`config.mk`:
```
export PLATFORM = ihp-sg13g2
export DESIGN_NAME = vend_session_ctrl_flat
export DESIGN_NICKNAME = d
export VERILOG_FILES = /design/src/rtl/vend_session_ctrl_if.sv /design/src/rtl/vend_session_ctrl.sv /design/src/flat_wrapper.sv
export SDC_FILE = /design/constraint.sdc
export NUM_CORES = 1
export LEC_CHECK = 0
export BUFFER_PORTS_ARGS = -buffer_cell sg13g2_buf_4
export CORE_MARGIN = 25
export CORE_UTILIZATION = 55
export DETAILED_ROUTE_END_ITERATION = 6
export PLACE_DENSITY = 0.77
export SLEW_MARGIN = 20
export SYNTH_ARGS = -nofsm -noshare
export SYNTH_HDL_FRONTEND = slang
export SYNTH_SLANG_ARGS = --single-unit
```
`constraint.sdc`:
```
create_clock -name clk -period 4 [get_ports clk]
set_input_delay 0.4 -clock clk [delete_from_list [all_inputs] [get_ports clk]]
set_output_delay 0.4 -clock clk [all_outputs]
set_load 0.01 [all_outputs]
```
`src/rtl/vend_session_ctrl_if.sv`:
```
// rtl/vend_session_ctrl_if.sv - coin, price, dispense and change signals of the vending session controller
interface vend_session_ctrl_if;
  logic       coin_valid;
  logic [1:0] coin_val;
  logic       cancel;
  logic       price_we;
  logic [3:0] price_in;
  logic       disp_req;
  logic       disp_ack;
  logic       chg_req;
  logic       chg_ack;
  logic [4:0] credit;
  logic       busy;
  logic       coin_reject;

  modport master (
    output coin_valid, coin_val, cancel, price_we, price_in, disp_ack, chg_ack,
    input  disp_req, chg_req, credit, busy, coin_reject
  );

  modport slave (
    input  coin_valid, coin_val, cancel, price_we, price_in, disp_ack, chg_ack,
    output disp_req, chg_req, credit, busy, coin_reject
  );
endinterface

```
`src/rtl/vend_session_ctrl.sv`:
```
// rtl/vend_session_ctrl.sv - vending session FSM: coin credit, vend, change return, timeout refund
module vend_session_ctrl #(
  parameter int unsigned PRICE_DEFAULT = 3,
  parameter int unsigned TIMEOUT       = 200
) (
  input  logic           clk,
  input  logic           rst,
  vend_session_ctrl_if.slave bus
);

  typedef enum logic [1:0] {IDLE, CREDIT, VEND, CHANGE} state_t;

  localparam logic [16:0] TIMEOUT_W = 17'(TIMEOUT);

  state_t      state, state_nxt;
  logic [4:0]  credit_q, credit_nxt;
  logic [3:0]  price_q, price_nxt;
  logic [15:0] idle_cnt, idle_cnt_nxt;
  logic        disp_req_q, chg_req_q, busy_q, coin_reject_q;
  logic [4:0]  coin_units;
  logic        vend_cond, coin_ok, timeout_hit;

  always_comb begin
    case (bus.coin_val)
      2'b01:   coin_units = 5'd1;
      2'b10:   coin_units = 5'd2;
      2'b11:   coin_units = 5'd5;
      default: coin_units = 5'd0;
    endcase
  end

  // A pending vend takes priority over a coin, cancel or timeout in the same cycle
  assign vend_cond   = (state == CREDIT) && (credit_q >= {1'b0, price_q});
  assign coin_ok     = bus.coin_valid && (bus.coin_val != 2'b00) &&
                       ((state == IDLE) || (state == CREDIT)) &&
                       !bus.cancel && !vend_cond;
  assign timeout_hit = ({1'b0, idle_cnt} + 17'd1) >= TIMEOUT_W;

  always_comb begin
    state_nxt    = state;
    credit_nxt   = credit_q;
    price_nxt    = price_q;
    idle_cnt_nxt = '0;
    case (state)
      IDLE: begin
        if (bus.price_we && (bus.price_in != 4'd0)) price_nxt = bus.price_in;
        if (coin_ok) begin
          state_nxt  = CREDIT;
          credit_nxt = coin_units;
        end
      end
      CREDIT: begin
        if (vend_cond) begin
          state_nxt  = VEND;
          credit_nxt = credit_q - {1'b0, price_q};
        end else if (bus.cancel) begin
          state_nxt = CHANGE;
        end else if (coin_ok) begin
          credit_nxt = credit_q + coin_units;
        end else if (timeout_hit) begin
          state_nxt = CHANGE;
        end else begin
          idle_cnt_nxt = idle_cnt + 16'd1;
        end
      end
      VEND: begin
        if (bus.disp_ack) state_nxt = (credit_q != 5'd0) ? CHANGE : IDLE;
      end
      CHANGE: begin
        if (bus.chg_ack && (credit_q != 5'd0)) begin
          credit_nxt = credit_q - 5'd1;
          if (credit_q == 5'd1) state_nxt = IDLE;
        end
      end
      default: state_nxt = IDLE;
    endcase
  end

  always_ff @(posedge clk) begin
    if (!rst) begin
      state         <= IDLE;
      credit_q      <= 5'd0;
      price_q       <= 4'(PRICE_DEFAULT);
      idle_cnt      <= 16'd0;
      disp_req_q    <= 1'b0;
      chg_req_q     <= 1'b0;
      busy_q        <= 1'b0;
      coin_reject_q <= 1'b0;
    end else begin
      state         <= state_nxt;
      credit_q      <= credit_nxt;
      price_q       <= price_nxt;
      idle_cnt      <= idle_cnt_nxt;
      disp_req_q    <= (state_nxt == VEND);
      chg_req_q     <= (state_nxt == CHANGE);
      busy_q        <= (state_nxt == VEND) || (state_nxt == CHANGE);
      coin_reject_q <= bus.coin_valid && !coin_ok;
    end
  end

  assign bus.credit      = credit_q;
  assign bus.disp_req    = disp_req_q;
  assign bus.chg_req     = chg_req_q;
  assign bus.busy        = busy_q;
  assign bus.coin_reject = coin_reject_q;

endmodule

```
`src/flat_wrapper.sv`:
```
// flat-port wrapper written by rule: the top's interface ports become plain ports
module vend_session_ctrl_flat 
#(
  parameter int unsigned PRICE_DEFAULT = 3,
  parameter int unsigned TIMEOUT       = 200
)
  (clk, rst, bus_coin_valid, bus_coin_val, bus_cancel, bus_price_we, bus_price_in, bus_disp_ack, bus_chg_ack, bus_disp_req, bus_chg_req, bus_credit, bus_busy, bus_coin_reject);
  vend_session_ctrl_if bus_i ();
  input  logic clk;
  input  logic rst;
  input wire logic [$bits(bus_i.coin_valid)-1:0] bus_coin_valid;
  input wire logic [$bits(bus_i.coin_val)-1:0] bus_coin_val;
  input wire logic [$bits(bus_i.cancel)-1:0] bus_cancel;
  input wire logic [$bits(bus_i.price_we)-1:0] bus_price_we;
  input wire logic [$bits(bus_i.price_in)-1:0] bus_price_in;
  input wire logic [$bits(bus_i.disp_ack)-1:0] bus_disp_ack;
  input wire logic [$bits(bus_i.chg_ack)-1:0] bus_chg_ack;
  output wire logic [$bits(bus_i.disp_req)-1:0] bus_disp_req;
  output wire logic [$bits(bus_i.chg_req)-1:0] bus_chg_req;
  output wire logic [$bits(bus_i.credit)-1:0] bus_credit;
  output wire logic [$bits(bus_i.busy)-1:0] bus_busy;
  output wire logic [$bits(bus_i.coin_reject)-1:0] bus_coin_reject;
  assign bus_i.coin_valid = bus_coin_valid;
  assign bus_i.coin_val = bus_coin_val;
  assign bus_i.cancel = bus_cancel;
  assign bus_i.price_we = bus_price_we;
  assign bus_i.price_in = bus_price_in;
  assign bus_i.disp_ack = bus_disp_ack;
  assign bus_i.chg_ack = bus_chg_ack;
  assign bus_disp_req = bus_i.disp_req;
  assign bus_chg_req = bus_i.chg_req;
  assign bus_credit = bus_i.credit;
  assign bus_busy = bus_i.busy;
  assign bus_coin_reject = bus_i.coin_reject;
  vend_session_ctrl #(.PRICE_DEFAULT(PRICE_DEFAULT), .TIMEOUT(TIMEOUT)) u_core (.clk(clk), .rst(rst), .bus(bus_i));
endmodule
```
======== After elaboration in Yosys (flattened, before gate mapping) ========
Index checks and enable logic that the tools add are counted.
cells by class
  eq/ne operators ......................... 13
  mux-type cells .......................... 17
  magnitude comparators ................... 2
  bitwise logic cells ..................... 2
  add/sub/neg operators ................... 5
  reductions and logical operators ........ 21
operators with widths
  kind                     count
  $mux W5                  5
  $mux W2                  9
  $add A16 B1 Y17 const B  1
  $ge A17 B8 Y1 const B    1
  $add A16 B1 Y16 const B  1
  $pmux W5 S3              1
  $eq A2 B2 Y1 const B     6
  $pmux W3 S3              1
  $logic_and A1 B1 Y1      8
  $pmux W2 S4              1
  $reduce_or A6 Y1         1
  $add A5 B3 Y5            1
  $eq A5 B1 Y1 const B     1
  $ge A5 B4 Y1             1
  $reduce_and A5 Y1        1
  $reduce_bool A5 Y1       1
  $sub A5 B1 Y5 const B    1
  $sub A5 B4 Y5            1
  $eq A2 B1 Y1 const B     2
  $ne A2 B1 Y1 const B     2
  $reduce_bool A4 Y1       1
  $logic_not A1 Y1         3
  $ne A3 B1 Y1 const B     1
  $ne A3 B2 Y1 const B     1
  6 further kinds          8
storage, ports and cells
  output and inout bits ................... 9
  input bits .............................. 13
  flip-flop bits (word level) ............. 31
  logic and storage cells ................. 68

======== Longest topological paths before layout ========
Gate-level depths: netlist (run 1).
  depth after elaboration ................. 11
  mapped depth ............................ 9
  depth with buffers taken out ............ 7

======== Least setup slack after synthesis (run 1) ========
Ideal clock, no wire load.
  path kind ............................... register to register
  from .................................... reg u_core.credit_q[0] (netlist: u_core.bus.credit[0])
  to ...................................... reg u_core.credit_q[1] (netlist: u_core.bus.credit[1])
  arrival ................................. 1.177 ns
  clock period less this slack ............ 1.304 ns
  required time ........................... 3.873 ns
  slack ................................... 2.696 ns
  setup time .............................. 0.127 ns
  buffers on the path ..................... 2
  stages on the path, launching flop included .. 10
  cells stage by stage .................... dfrbpq_1 > buf_16 > nor2b_2 > o21ai_1 > a221oi_1 > buf_4 > mux2_1 > nor3_1 > a221oi_1 > o21ai_1
on the way
  cells in the longest elaborated chain, start to end .. 6
  elaborated cells on any way between the ends .. 19
  classes of those cells .................. 3 x add/sub; 1 x order compare; 4 x eq/ne; 5 x mux; 6 x reduce/logical
ends and longest elaborated chain
  item                                                                   line                     RTL
  from (decl)                                                            vend_session_ctrl.sv:16  logic [4:0] credit_q, credit_nxt;
  from (signal assigned)                                                 vend_session_ctrl.sv:91  credit_q <= credit_nxt;
  parallel branches: the longest is 6 deep, another holds $add A5 B3 Y5  --
Parallel ways; which one is timed is not known. The select of a mux whose other input is x is not followed.
A chain may end at the register's enable or synchronous reset.

======== Worst setup path after layout (run 1) ========
  from .................................... reg u_core.price_q[0]
  to ...................................... reg u_core.idle_cnt[7]
on the way
  cells in the longest elaborated chain, start to end .. 5
ends and longest elaborated chain
  item                            line                     RTL
  from (decl)                     vend_session_ctrl.sv:17  logic [3:0] price_q, price_nxt;
  from (signal assigned)          vend_session_ctrl.sv:83  price_q <= 4'(PRICE_DEFAULT);
  from (signal assigned)          vend_session_ctrl.sv:92  price_q <= price_nxt;
  $ge A5 B4 Y1 (*)                vend_session_ctrl.sv:33  assign vend_cond = (state == CREDIT) && (credit_q >= {1'b0, price_q});
  $logic_and A1 B1 Y1 (*)         vend_session_ctrl.sv:33
  $logic_not A1 Y1                vend_session_ctrl.sv:36  !bus.cancel && !vend_cond;
  $logic_and A1 B1 Y1             vend_session_ctrl.sv:36
  $reduce_or A6 Y1 (no line) (*)  --
  to (signal assigned)            vend_session_ctrl.sv:93  idle_cnt <= idle_cnt_nxt;
  to (decl)                       vend_session_ctrl.sv:18  logic [15:0] idle_cnt, idle_cnt_nxt;
Mark *: on every way between the ends. The rest lies on a longest branch, timed or not.

==> summary.md, run 1 <==
| Metric | Value |
|---|---|
| Final TNS setup | 0 ns |
| Maxcap violations | 0 |
| Routed wl Metal4 | 163 um |
| Gate Count Post-Synth | 227 |
| Post-CTS Resized | 0 |
| Crit end category | register |
| Ys Warns | 1 |
| RSZ-0062 raised after global routing | false |
| Metal3 WL | between 2 and 3 mm |
| Post-cts hold buffer count | 0 |
| WS Path Type | reg2reg |
| Final slew viol count | 0 |
| Drc violations | 0 |
| Antenna violations before repair | 0 |
| Slowest-stage cell, CP | a221oi_1 |
| Area contributors post-synth | dfrbpq_1, nand2_1, buf_8 |
| FP Rows | 20 |
| Most frequent cells in the layout | nand2_1, buf_4, dfrbpq_1, tiehi, a21oi_1 |
| Max-fanout violation count | 0 |
| Layout net count | 308 |
| Post-synthesis compound-gate area fraction | 13.76% |
| Layout cell share with drive strength beyond 1 | 15.93% |
| Initial Utilization | 58.79% |
| Fmax | 514.2 MHz |
| Worst Clk Skew | just under 0.006 ns |
| Die Height | 130 um |
| Post-DP HPWL | 4.626 mm |
| Largest fanout on the critical path | 8 |
| Post-layout util | a little under 70% |
| Power density over the cells | 161.3 nW/um2 |
| CTS Root Cell | buf_4 |
| Static leakage | 135.8 nW |
| Int Pwr | about 530 uW |
| Clock Sinks | 30 |
| Cell taking the most area after synthesis | dfrbpq_1 |
| CTS clock-pin slew for the worst setup and hold paths | approximately 0.040 ns |
| Synthesized flop and latch total | 30 |
| Mux contribution to synthesized area | 2.577% |
| Crit-path cells | nor2b_2 -> a221oi_1 -> a221oi_1 -> nor2b_2 -> nand3_1 -> nor2_2 |
| Overflow after GRT | 0 |
| Hold Vio Cnt, Final | 0 |
| Synth top area share | 41.76% |
| CP arrival | 2.03 ns |
| Simple-Gate Fraction of Synth Area | 28.30% |
| Crit path launch type | register |
| Final ANT Viol Nets | 0 |
| Worst path required time | 4.09 ns |
| Main combinational cell family by area after synthesis | simple AND/OR/NAND/NOR gates |
| Status | completed |
| Switching share of power | 18.62% |
| Die W | 130 um |
| Gr usage total | 5.162% |
| Initial DRC count | 143 |
| Routed WL | ~6.1 mm |
| Core area | roughly 6000 um2 |
| Worst hold path type | reg2reg |
| Tap Cells | 0 |
| Least-Margin Pin Slew | 0.6316 ns |
| Antenna Cells | 0 |
| Post-CTS Setup Bufs | 0 |
| Port Buffers | 21 |
| IO Count | 22 |
| Slew headroom | 74.81% |
| Sequential area share after synthesis | between 40% and 50% |
| Insertion delay to the later sink of the worst-skew pair | 0.23 ns |
| Vias in the first global route | about 1.6k |
| Largest net degree at the start of global routing | 9 |
| Worst path max stage delay | roughly 0.53 ns |
| Gpl congestion | roughly 0.46 |
| H-Tree Depth | 3 |
| Post-synthesis instance area | 3520 um2 |
| Initial DRT Pass Iterations | 4 |
| Fillcell total | 322 |
| Die area | 16,900 um2 |
| VDD IR-drop max | 3.688 mV |
| Avg WL per Cell | 20.58 um |
| Combinational share of power | 12.1% |
| CTS tree | built |
| Psw | 122.0 uW |
| CTS Buffer Depth | 2 |
| Vias/cell | 5.641 |
| XOR/XNOR Fraction of Synth Area | 4.124% |
| Sequential share of power | 64.1% |
| DRT Metal2 WL | 3.377 mm |
| Syn avg cell area | 15.51 um2 |
| Area Growth Syn to Fin | 15.41% |
| Clk pwr share | 23.8% |
| Min cycle time layout | 1.945 ns |
| Via count | 1,664 |
| First-pass GRT wire length | 9.799 mm |
| Final setup fails | 0 |
| Distinct cell type count of the synthesized netlist | 32 |
| Cts bufs inserted | 9 |
| Final worst-path cycle share | 48.62% |
==> state kept, by name, indices dropped and copies added (netlist names) <==
register                cells
u_core.idle_cnt            16
u_core.bus.credit           5
u_core.price_q              4
u_core.bus.busy             1
u_core.bus.chg_req          1
u_core.bus.coin_reject      1
u_core.bus.disp_req         1
u_core.state                1
==> layer usage <==
| layer | part of all wire (%) | global-route usage [%] | vias to the layer above |
|---|---|---|---|
| Metal1 | - | - | 903 |
| Metal2 | 56 | 13.84 | 716 |
| Metal3 | 42 | 7.535 | 45 |
| Metal4 | 2.7 | 0 | 0 |
| Metal5 | 0 | 0 | - |
==> power by group through the flow <==
| stage | clock network (mW) | registers (mW) | logic [mW] |
|---|---|---|---|
| after detailed placement | 0 | 0.424 | 0.0775 |
| after global routing | 0.174 | 0.421 | 0.0879 |
| after global placement | 0 | 0.424 | 0.0770 |
| after CTS | 0.161 | 0.420 | 0.0780 |
| final | 0.156 | 0.420 | 0.0791 |
| after floorplan | 0 | 0.423 | 0.0611 |
==> critical path: cells and delay by family, from the launching register on <==
kind	cells	cell delay [ns]
AND/OR/NAND/NOR	4	0.96
AO/OA/AOI/OAI	2	0.64
flip-flops	1	0.21
==> logic make-up after synthesis <==
| family | Yosys count |
|---|---|
| compound gates | 46 |
| other cells | 2 |
| simple gates | 110 |
| xor+xnor | 10 |
| flops | 30 |
| buf+inv | 24 |
| mux | 5 |
==> area by class of cell <==
class                      count  area, um2  area share, %
clock buffer                   9      130.6          3.216
clock inverter                 2      10.89         0.2680
inverter                      13      74.39          1.831
multi-input combinational    171       1716          42.25
sequential                    30       1470          36.18
tie                           38      275.8          6.789
timing repair buffer          32      384.7          9.469
==> cells in the mapped netlist, drive strengths merged <==
cell type / instances
nor2b: 8
a21o: 5
nand4: 2
nand3: 11
nor4: 7
inv: 13
o21ai: 13
and3: 4
mux2: 5
tielo: 1
dfrbpq: 30
xor2: 4
and2: 4
nor3: 9
nor2: 23
nand2: 30
or2: 2
a21oi: 16
buf: 11
a22oi: 6
xnor2: 6
a221oi: 6
nand2b: 7
tiehi: 1
nand3b: 3
==> through the flow <==
stage | hold slack [ns] | instances | setup slack (ns) | cell area (um2) | total power [mW]
2_1_floorplan | 0.2708 | 263 | 2.696 | 3781 | 0.4844
5_1_grt | 0.3113 | 295 | 1.885 | 4062 | 0.6827
3_3_place_gp | 0.2880 | 284 | 2.179 | 3921 | 0.5009
4_1_cts | 0.3035 | 295 | 2.081 | 4062 | 0.6590
3_5_place_dp | 0.2935 | 284 | 2.109 | 3921 | 0.5018
6_report | 0.3121 | 295 | 2.055 | 4062 | 0.6555
==> worst paths after layout <==
check             slack (ns)         startpoint  cells past startpoint            endpoint
setup / recovery        2.06  u_core.price_q[0]                      6  u_core.idle_cnt[7]
hold / removal          0.31  u_core.price_q[0]                      2   u_core.price_q[0]
setup reg to reg        2.06  u_core.price_q[0]                      6  u_core.idle_cnt[7]
hold reg to reg         0.31  u_core.price_q[0]                      2   u_core.price_q[0]
Note: power is estimated with default switching activity, not from simulation.
==> run 2: changes to the inputs <==
Clock period 4 ns to 2 ns, I/O delays scaled along.
==> run 2 against run 1 <==
Critical path depth increased by 3. Die area is the same. First-iteration DRC count fell by 22%. Final area increased by 0.36%. Clock-buffer cell count unchanged. Highest routed layer unchanged.
==> summary.md, run 2 (synthesis gave the netlist of run 1 again) <==
| Metric | Value |
|---|---|
| Static leakage | 136.1 nW (was 135.8 nW) |
| Die area | 16,900 um2 (unchanged) |
| Int Pwr | 1.067 mW (was 533.3 uW) |
| Die Height | 130 um (unchanged) |
| Post-cts hold buffer count | 0 (unchanged) |
| Drc violations | 0 (unchanged) |
| FP Rows | 20 (unchanged) |
| Most frequent cells in the layout | nand2_1, buf_4, dfrbpq_1, tiehi, a21oi_1 (unchanged) |
| Post-CTS Setup Bufs | 0 (unchanged) |
| Worst hold path type | in2reg (was reg2reg) |
| Clock Sinks | 30 (unchanged) |
| Combinational share of power | 12.2% (was 12.1%) |
| Fin area | 4077 um2 (was 4062 um2) |
| Maxcap violations | 0 (unchanged) |
| Die W | 130 um (unchanged) |
| Crit-path cells | buf_1 -> nor2b_1 -> or2_1 -> a221oi_1 -> buf_1 -> nor2b_2 -> nand3_1 -> buf_1 -> nor2_2 (was nor2b_2 -> a221oi_1 -> a221oi_1 -> nor2b_2 -> nand3_1 -> nor2_2) |
| Worst path max stage delay | 0.22 ns (was 0.53 ns) |
| Status | completed (unchanged) |
| RR Endpoint | u_core.idle_cnt[7] (unchanged) |
| Largest net degree at the start of global routing | 9 (unchanged) |
| Least-Margin Pin Slew | 0.2737 ns (was 0.6316 ns) |
| Layout net count | 310 (was 308) |
| First-pass GRT wire length | 9.259 mm (was 9.799 mm) |
| Initial DRT Pass Iterations | 4 (unchanged) |
| Crit path launch type | register (unchanged) |
| Final worst-path cycle share | 77.03% (was 48.62%) |
| CTS clock-pin slew for the worst setup and hold paths | 0.04 ns (about the same) |
| Cts bufs inserted | 9 (unchanged) |
| Max-fanout violation count | 0 (unchanged) |
| Via count | 1,660 (was 1,664) |
| Gpl congestion | 0.4643 (was 0.4620) |
| RSZ-0062 raised after global routing | false (unchanged) |
| Crit path from | u_core.price_q[3] (was u_core.price_q[0]) |
| Gr usage total | 4.808% (was 5.162%) |
| Total Power | 1.302 mW (was 655.5 uW) |
| H-Tree Depth | 3 (unchanged) |
| Slowest-stage cell, CP | buf_1 (was a221oi_1) |
| WS Path Type | reg2reg (unchanged) |
| Worst path required time | 2.09 ns (was 4.09 ns) |
| Final slew viol count | 0 (unchanged) |
| Fmax | 649.1 MHz (was 514.2 MHz) |
| Overflow after GRT | 0 (unchanged) |
| CP endpoint | u_core.idle_cnt[7] (unchanged) |
| Vias in the first global route | 1,569 (was 1,592) |
| Insertion delay to the later sink of the worst-skew pair | 0.22 ns (was 0.23 ns) |
| Max reg flops | 16 (unchanged) |
| CTS Buffer Depth | 2 (unchanged) |
| Flop-to-flop setup slack | 0.46 ns (was 2.06 ns) |
| Core area | 5988 um2 (unchanged) |
| Fin Hold WS | 0.1347 ns (was 0.3121 ns) |
| Port Buffers | 21 (unchanged) |
| Tap Cells | 0 (unchanged) |
| Psw | 234.9 uW (was 122.0 uW) |
| CP top delay family | buffers and inverters (was simple AND/OR/NAND/NOR gates) |
| Initial DRC count | 111 (was 143) |
| Critical Path Most Common Cell | buf_1 |
| Power density over the cells | 319.3 nW/um2 (was 161.3 nW/um2) |
| Switching share of power | 18.05% (was 18.62%) |
| Slew headroom | 89.08% (was 74.81%) |
| Routed WL | 5.780 mm (was 6.070 mm) |
| CTS tree | built (unchanged) |
| Final setup fails | 0 (unchanged) |
| Final ANT Viol Nets | 0 (unchanged) |
| Launch point of the worst reg-to-reg path | u_core.price_q[3] (was u_core.price_q[0]) |
| Max Used Layer | Metal4 (unchanged) |
| Routed wl Metal4 | 186 um (was 163 um) |
| Post-layout util | 68.09% (was 67.85%) |
| CP Depth | 9 (was 6) |
| Sequential share of power | 64.4% (was 64.1%) |
| R2R depth | 9 (was 6) |
| CP arrival | 1.63 ns (was 2.03 ns) |
| Final TNS setup | 0 ns (unchanged) |
| DRT Metal2 WL | 3.196 mm (was 3.377 mm) |
| Vias/cell | 5.589 (was 5.641) |
| Clk pwr share | 23.4% (was 23.8%) |
| Worst Clk Skew | 0.003234 ns (was 0.005867 ns) |
| Largest fanout on the critical path | 8 (unchanged) |
| Avg WL per Cell | 19.46 um (was 20.58 um) |
| Post-CTS Resized | 0 (unchanged) |
| Area after DPL | 3935 um2 (was 3921 um2) |
| Hold Vio Cnt, Final | 0 (unchanged) |
| Area Growth Syn to Fin | 15.82% (was 15.41%) |
| VDD IR-drop max | 4.535 mV (was 3.688 mV) |
| CTS Root Cell | buf_4 (unchanged) |
| Layout cell share with drive strength beyond 1 | 15.82% (was 15.93%) |
| Post-DP HPWL | 4.650 mm (was 4.626 mm) |
| IO Count | 22 (unchanged) |
| Antenna Cells | 0 (unchanged) |
| Initial Utilization | 58.79% (unchanged) |
| Min cycle time layout | 1.541 ns (was 1.945 ns) |
| Most flops, register | u_core.idle_cnt (unchanged) |
| Buf+Inv Stages, Crit Path | 3 (was 0) |
| Crit end category | register (unchanged) |
| Antenna violations before repair | 0 (unchanged) |
| Metal3 WL | 2.397 mm (was 2.530 mm) |
run 2: cell count changes in the layout (fill, tap and decap cells not counted):
cell   previous run  this run
buf_1            11        13
run 2: area by class of cell:
| cell class | count | area (um2) |
|---|---|---|
| timing repair buffer | 34 | 399.2 |
| tie | 38 | 275.8 |
| inverter | 13 | 74.39 |
| sequential | 30 | 1470 |
| clock buffer | 9 | 130.6 |
| clock inverter | 2 | 10.89 |
| fill | 322 | 1911 |
| multi-input combinational | 171 | 1716 |
run 2: routing by layer:
| metal | track usage (%) | vias to the layer above |
|---|---|---|
| Metal1 | - | 909 |
| Metal2 | 12.38 | 713 |
| Metal3 | 7.412 | 38 |
| Metal4 | 0 | 0 |
| Metal5 | 0 | - |
run 2: metrics by stage:
| step | setup WS [ns] | cells |
|---|---|---|
| 2_1_floorplan | 0.6956 | 263 |
| 3_3_place_gp | 0.5394 | 286 |
| 3_5_place_dp | 0.4754 | 286 |
| 4_1_cts | 0.4583 | 297 |
| 5_1_grt | 0.3130 | 297 |
| 6_report | 0.4593 | 297 |
run 2: worst min path at each step:
stage / depth (start not counted) / to / start / slack, ns
after floorplan: 2 / u_core.price_q[0] / u_core.price_q[0] / 0.27
after CTS: 2 / u_core.bus.coin_reject / bus_coin_valid / 0.13
after detailed placement: 2 / u_core.price_q[0] / u_core.price_q[0] / 0.29
after global routing: 2 / u_core.bus.coin_reject / bus_coin_valid / 0.12
final: 2 / u_core.bus.coin_reject / bus_coin_valid / 0.13
after global placement: 2 / u_core.price_q[0] / u_core.price_q[0] / 0.28
run 2: power by group through the flow:
stage | Combinational [mW] | Sequential, mW | Clock [mW]
5_1_grt | 0.176 | 0.841 | 0.341
3_3_place_gp | 0.155 | 0.847 | 0
4_1_cts | 0.157 | 0.839 | 0.313
3_5_place_dp | 0.156 | 0.847 | 0
6_report | 0.159 | 0.839 | 0.304
2_1_floorplan | 0.122 | 0.847 | 0
==> run 3: changes to the inputs <==
Settings changed: ABC_AREA set to 1, CORE_UTILIZATION 55 to 52.
Clock period 2 ns to 1.4 ns, I/O delays scaled along.
==> run 3 against run 2 <==
Total power up 55%. Critical endpoint is now u_core.bus.credit[0]. Utilization up 3.1 points. Critical path depth grew 4. Clock skew is 0.0042 ns higher. Combinational power grew 110%. Flip-flop and latch count is the same.
==> summary.md, run 3 <==
| Metric | Value |
|---|---|
| Slowest-stage cell, CP | dfrbpq_1 (was buf_1) |
| Placed instance count | 278 (was 286) |
| H-Tree Depth | 3 (unchanged) |
| CTS Root Cell | buf_4 (unchanged) |
| Sequential area share after synthesis | 47.99% (was 41.76%) |
| Metal2 GRT Util | 12.89% (was 12.38%) |
| Cts bufs inserted | 9 (unchanged) |
| Synthesized flop and latch total | 30 (unchanged) |
| Die area | 16,060 um2 (was 16,900 um2) |
| Post-synthesis instance area | 3063 um2 (was 3520 um2) |
| Multi-input combinational cell area | 1375 um2 (was 1716 um2) |
| Metal4 Use GR | 0.3499% (was 0%) |
| Crit end category | register (unchanged) |
| Final worst-path cycle share | 93.31% (was 77.03%) |
| CTS Buffer Depth | 2 (unchanged) |
| Antenna violations before repair | 0 (unchanged) |
| Least-Margin Pin Slew | 0.2216 ns (was 0.2737 ns) |
| Final slew viol count | 0 (unchanged) |
| Routed wl Metal4 | 211 um (was 186 um) |
| Via count | 1,454 (was 1,660) |
| Tap Cells | 0 (unchanged) |
| RR Endpoint | u_core.bus.credit[0] (was u_core.idle_cnt[7]) |
| Drc violations | 0 (unchanged) |
| CP top delay family | simple AND/OR/NAND/NOR gates (was buffers and inverters) |
| Vias/cell | 4.979 (was 5.589) |
| CP arrival | 1.40 ns (was 1.63 ns) |
| CTS tree | built (unchanged) |
| Min cycle time layout | 1.306 ns (was 1.541 ns) |
| WS Path Type | reg2reg (unchanged) |
| Max reg flops | 16 (unchanged) |
| Ys Warns | 1 (unchanged) |
| Port Buffers | 21 (unchanged) |
| Post-layout util | 71.15% (was 68.09%) |
| Gr usage total | 4.939% (was 4.808%) |
| Synth top area share | 47.99% (was 41.76%) |
| Core area | 5447 um2 (was 5988 um2) |
| Initial DRT Pass Iterations | 4 (unchanged) |
| Most flops, register | u_core.idle_cnt (unchanged) |
| Slew headroom | 91.16% (was 89.08%) |
| Worst Clk Skew | 0.007466 ns (was 0.003234 ns) |
| Post-synth top cells | nand2_1, dfrbpq_1, inv_1 (was dfrbpq_1, nand2_1, a21oi_1) |
| Area Growth Syn to Fin | 26.54% (was 15.82%) |
| Critical Path Most Common Cell | nand2_2 (was buf_1) |
| Flop-to-flop setup slack | 0.09 ns (was 0.46 ns) |
| Initial DRC count | 73 (was 111) |
| Crit-path cells | inv_2 -> nor2_2 -> o21ai_1 -> nand2_1 -> nand2_2 -> nand2_2 -> nand2_1 -> nor2_1 -> o21ai_1 -> nand2_2 -> buf_1 -> nor2b_1 -> a21oi_1 (was buf_1 -> nor2b_1 -> or2_1 -> a221oi_1 -> buf_1 -> nor2b_2 -> nand3_1 -> buf_1 -> nor2_2) |
| Syn avg cell area | 14.38 um2 (was 15.51 um2) |
| Antenna Cells | 0 (unchanged) |
| Worst hold path type | in2reg (unchanged) |
| Overflow after GRT | 0 (unchanged) |
| Layout cell share with drive strength beyond 1 | 19.18% (was 15.82%) |
| DRT Metal2 WL | 2.902 mm (was 3.196 mm) |
| Max-fanout violation count | 0 (unchanged) |
| Final setup fails | 0 (unchanged) |
| Fillcell total | 286 (was 322) |
| Fmax | 765.5 MHz (was 649.1 MHz) |
| Largest net degree at the start of global routing | 9 (unchanged) |
| Worst path required time | 1.50 ns (was 2.09 ns) |
| First-pass GRT wire length | 8.488 mm (was 9.259 mm) |
| Vias in the first global route | 1,484 (was 1,569) |
| Post-cts hold buffer count | 0 (unchanged) |
| Fin Hold WS | 0.09318 ns (was 0.1347 ns) |
| Distinct cell type count of the synthesized netlist | 28 (was 32) |
| Post-DP HPWL | 4.103 mm (was 4.650 mm) |
| Area contributors post-synth | dfrbpq_1, nand2_1, a21oi_1 (was dfrbpq_1, nand2_1, buf_8) |
| HP Start | bus_coin_valid (unchanged) |
| Main flop type after synthesis | dfrbpq_1 (unchanged) |
| FP Rows | 19 (was 20) |
| Buf+Inv Stages, Crit Path | 2 (was 3) |
| Static leakage | 113.9 nW (was 136.1 nW) |
| Worst path max stage delay | 0.18 ns (was 0.22 ns) |
| Die Height | 126.7 um (was 130 um) |
| Status | completed (unchanged) |
| GRT busiest layer | Metal2 (unchanged) |
| WHS Path Cells | 3 (was 2) |
| WHS Endpoint | u_core.bus.coin_reject (unchanged) |
| Metal3 Track Usage GR | 7.229% (was 7.412%) |
| Power density over the cells | 522.0 nW/um2 (was 319.3 nW/um2) |
| Insertion delay to the later sink of the worst-skew pair | 0.22 ns (about the same) |
| Top-count cell post-synth | nand2_1 |
| Maxcap violations | 0 (unchanged) |
| Initial Utilization | 56.23% (was 58.79%) |
| Layout net count | 305 (was 310) |
| Cell taking the most area after synthesis | dfrbpq_1 (unchanged) |
| CTS clock-pin slew for the worst setup and hold paths | 0.04 ns (about the same) |
| Reg area | 1471 um2 (was 1470 um2) |
| Metal3 WL | 2.025 mm (was 2.397 mm) |
| Hold Vio Cnt, Final | 0 (unchanged) |
| Setup WS post-layout | 0.09365 ns (was 0.4593 ns) |
| Routed WL | 5.140 mm (was 5.780 mm) |
| VDD IR-drop max | 12.01 mV (was 4.535 mV) |
| Crit path from | u_core.price_q[0] (was u_core.price_q[3]) |
| Setup WS pre-CTS | 0.03368 ns (was 0.4754 ns) |
| Crit path launch type | register (unchanged) |
| Gate Count Post-Synth | 213 (was 227) |
| R2R depth | 13 (was 9) |
| RSZ-0062 raised after global routing | true (was false) |
| Finished Layout Cells | 292 (was 297) |
| Clock Sinks | 30 (unchanged) |
| Final ANT Viol Nets | 0 (unchanged) |
| Gpl congestion | 0.5008 (was 0.4643) |
| Most frequent cells in the layout | inv_1, nand2_1, buf_4 (was nand2_1, buf_4, dfrbpq_1, tiehi, a21oi_1) |
| Die W | 126.7 um (was 130 um) |
| IO Count | 22 (unchanged) |
| Largest fanout on the critical path | 7 (was 8) |
| Launch point of the worst reg-to-reg path | u_core.price_q[0] (was u_core.price_q[3]) |
| Avg WL per Cell | 17.60 um (was 19.46 um) |
-- run 3: worst max-delay path by stage --
stage / slack [ns] / to / cells after the start
2_1_floorplan: 0.15 / u_core.idle_cnt[0] / 11
3_3_place_gp: 0.02 / u_core.bus.credit[1] / 12
3_5_place_dp: 0.03 / u_core.bus.credit[1] / 12
4_1_cts: 0.01 / u_core.bus.credit[1] / 12
5_1_grt: -0.03 / u_core.bus.credit[0] / 12
6_report: 0.09 / u_core.bus.credit[0] / 13
-- run 3: cell type report --
cell class                 instances  share of cell area, %
clock inverter                     2                 0.2809
inverter                          35                  5.243
clock buffer                       9                  3.371
multi-input combinational        145                  35.49
timing repair buffer              33                  10.53
sequential                        30                  37.97
tie                               38                  7.116
-- run 3: metal layers --
| metal | part of all wire (%) | up-vias |
|---|---|---|
| Metal1 | - | 817 |
| Metal3 | 39 | 28 |
| Metal2 | 56 | 607 |
| Metal5 | 0.019 | - |
| Metal4 | 4.1 | 2 |
-- run 3: what timing repair did --
| item | in CTS | in global routing |
|---|---|---|
| endpoints found under the setup margin | 0 | 17 |
| gates resized for setup | 0 | 8 |
| setup buffers | 0 | 3 |
-- run 3: power breakdown --
part	internal [mW]	switching (mW)	total (mW)
logic	0.142	0.196	0.339
registers	1.22	0.0241	1.24
clock network	0.239	0.205	0.444
-- run 3: cells by family (layout without fill, tap and decap cells) --
group	count (synthesis)	after routing	share of synthesized area, %
AO/OA/AOI/OAI	38	38	11.85
XOR/XNOR	14	14	6.635
buffers and inverters	36	79	6.991
flip-flops	30	30	47.99
other	2	38	0.4740
AND/OR/NAND/NOR	93	93	26.07
-- run 3: worst reg2reg max path, stage delays in order (launching register included) --
cell,delay (ns)
dfrbpq_1,0.18
inv_2,0.04
nor2_2,0.04
o21ai_1,0.12
nand2_1,0.09
nand2_2,0.05
nand2_2,0.05
nand2_1,0.06
nor2_1,0.07
o21ai_1,0.12
nand2_2,0.16
buf_1,0.10
nor2b_1,0.05
a21oi_1,0.06
-- run 3: per-stage QoR --
step | instance area [um2] | setup TNS [ns] | power [mW]
6_report | 3876 | 0 | 2.023
3_3_place_gp | 3681 | 0 | 1.572
3_5_place_dp | 3681 | 0 | 1.575
5_1_grt | 3876 | -0.04408 | 2.135
2_1_floorplan | 3324 | 0 | 1.459
4_1_cts | 3823 | 0 | 2.025
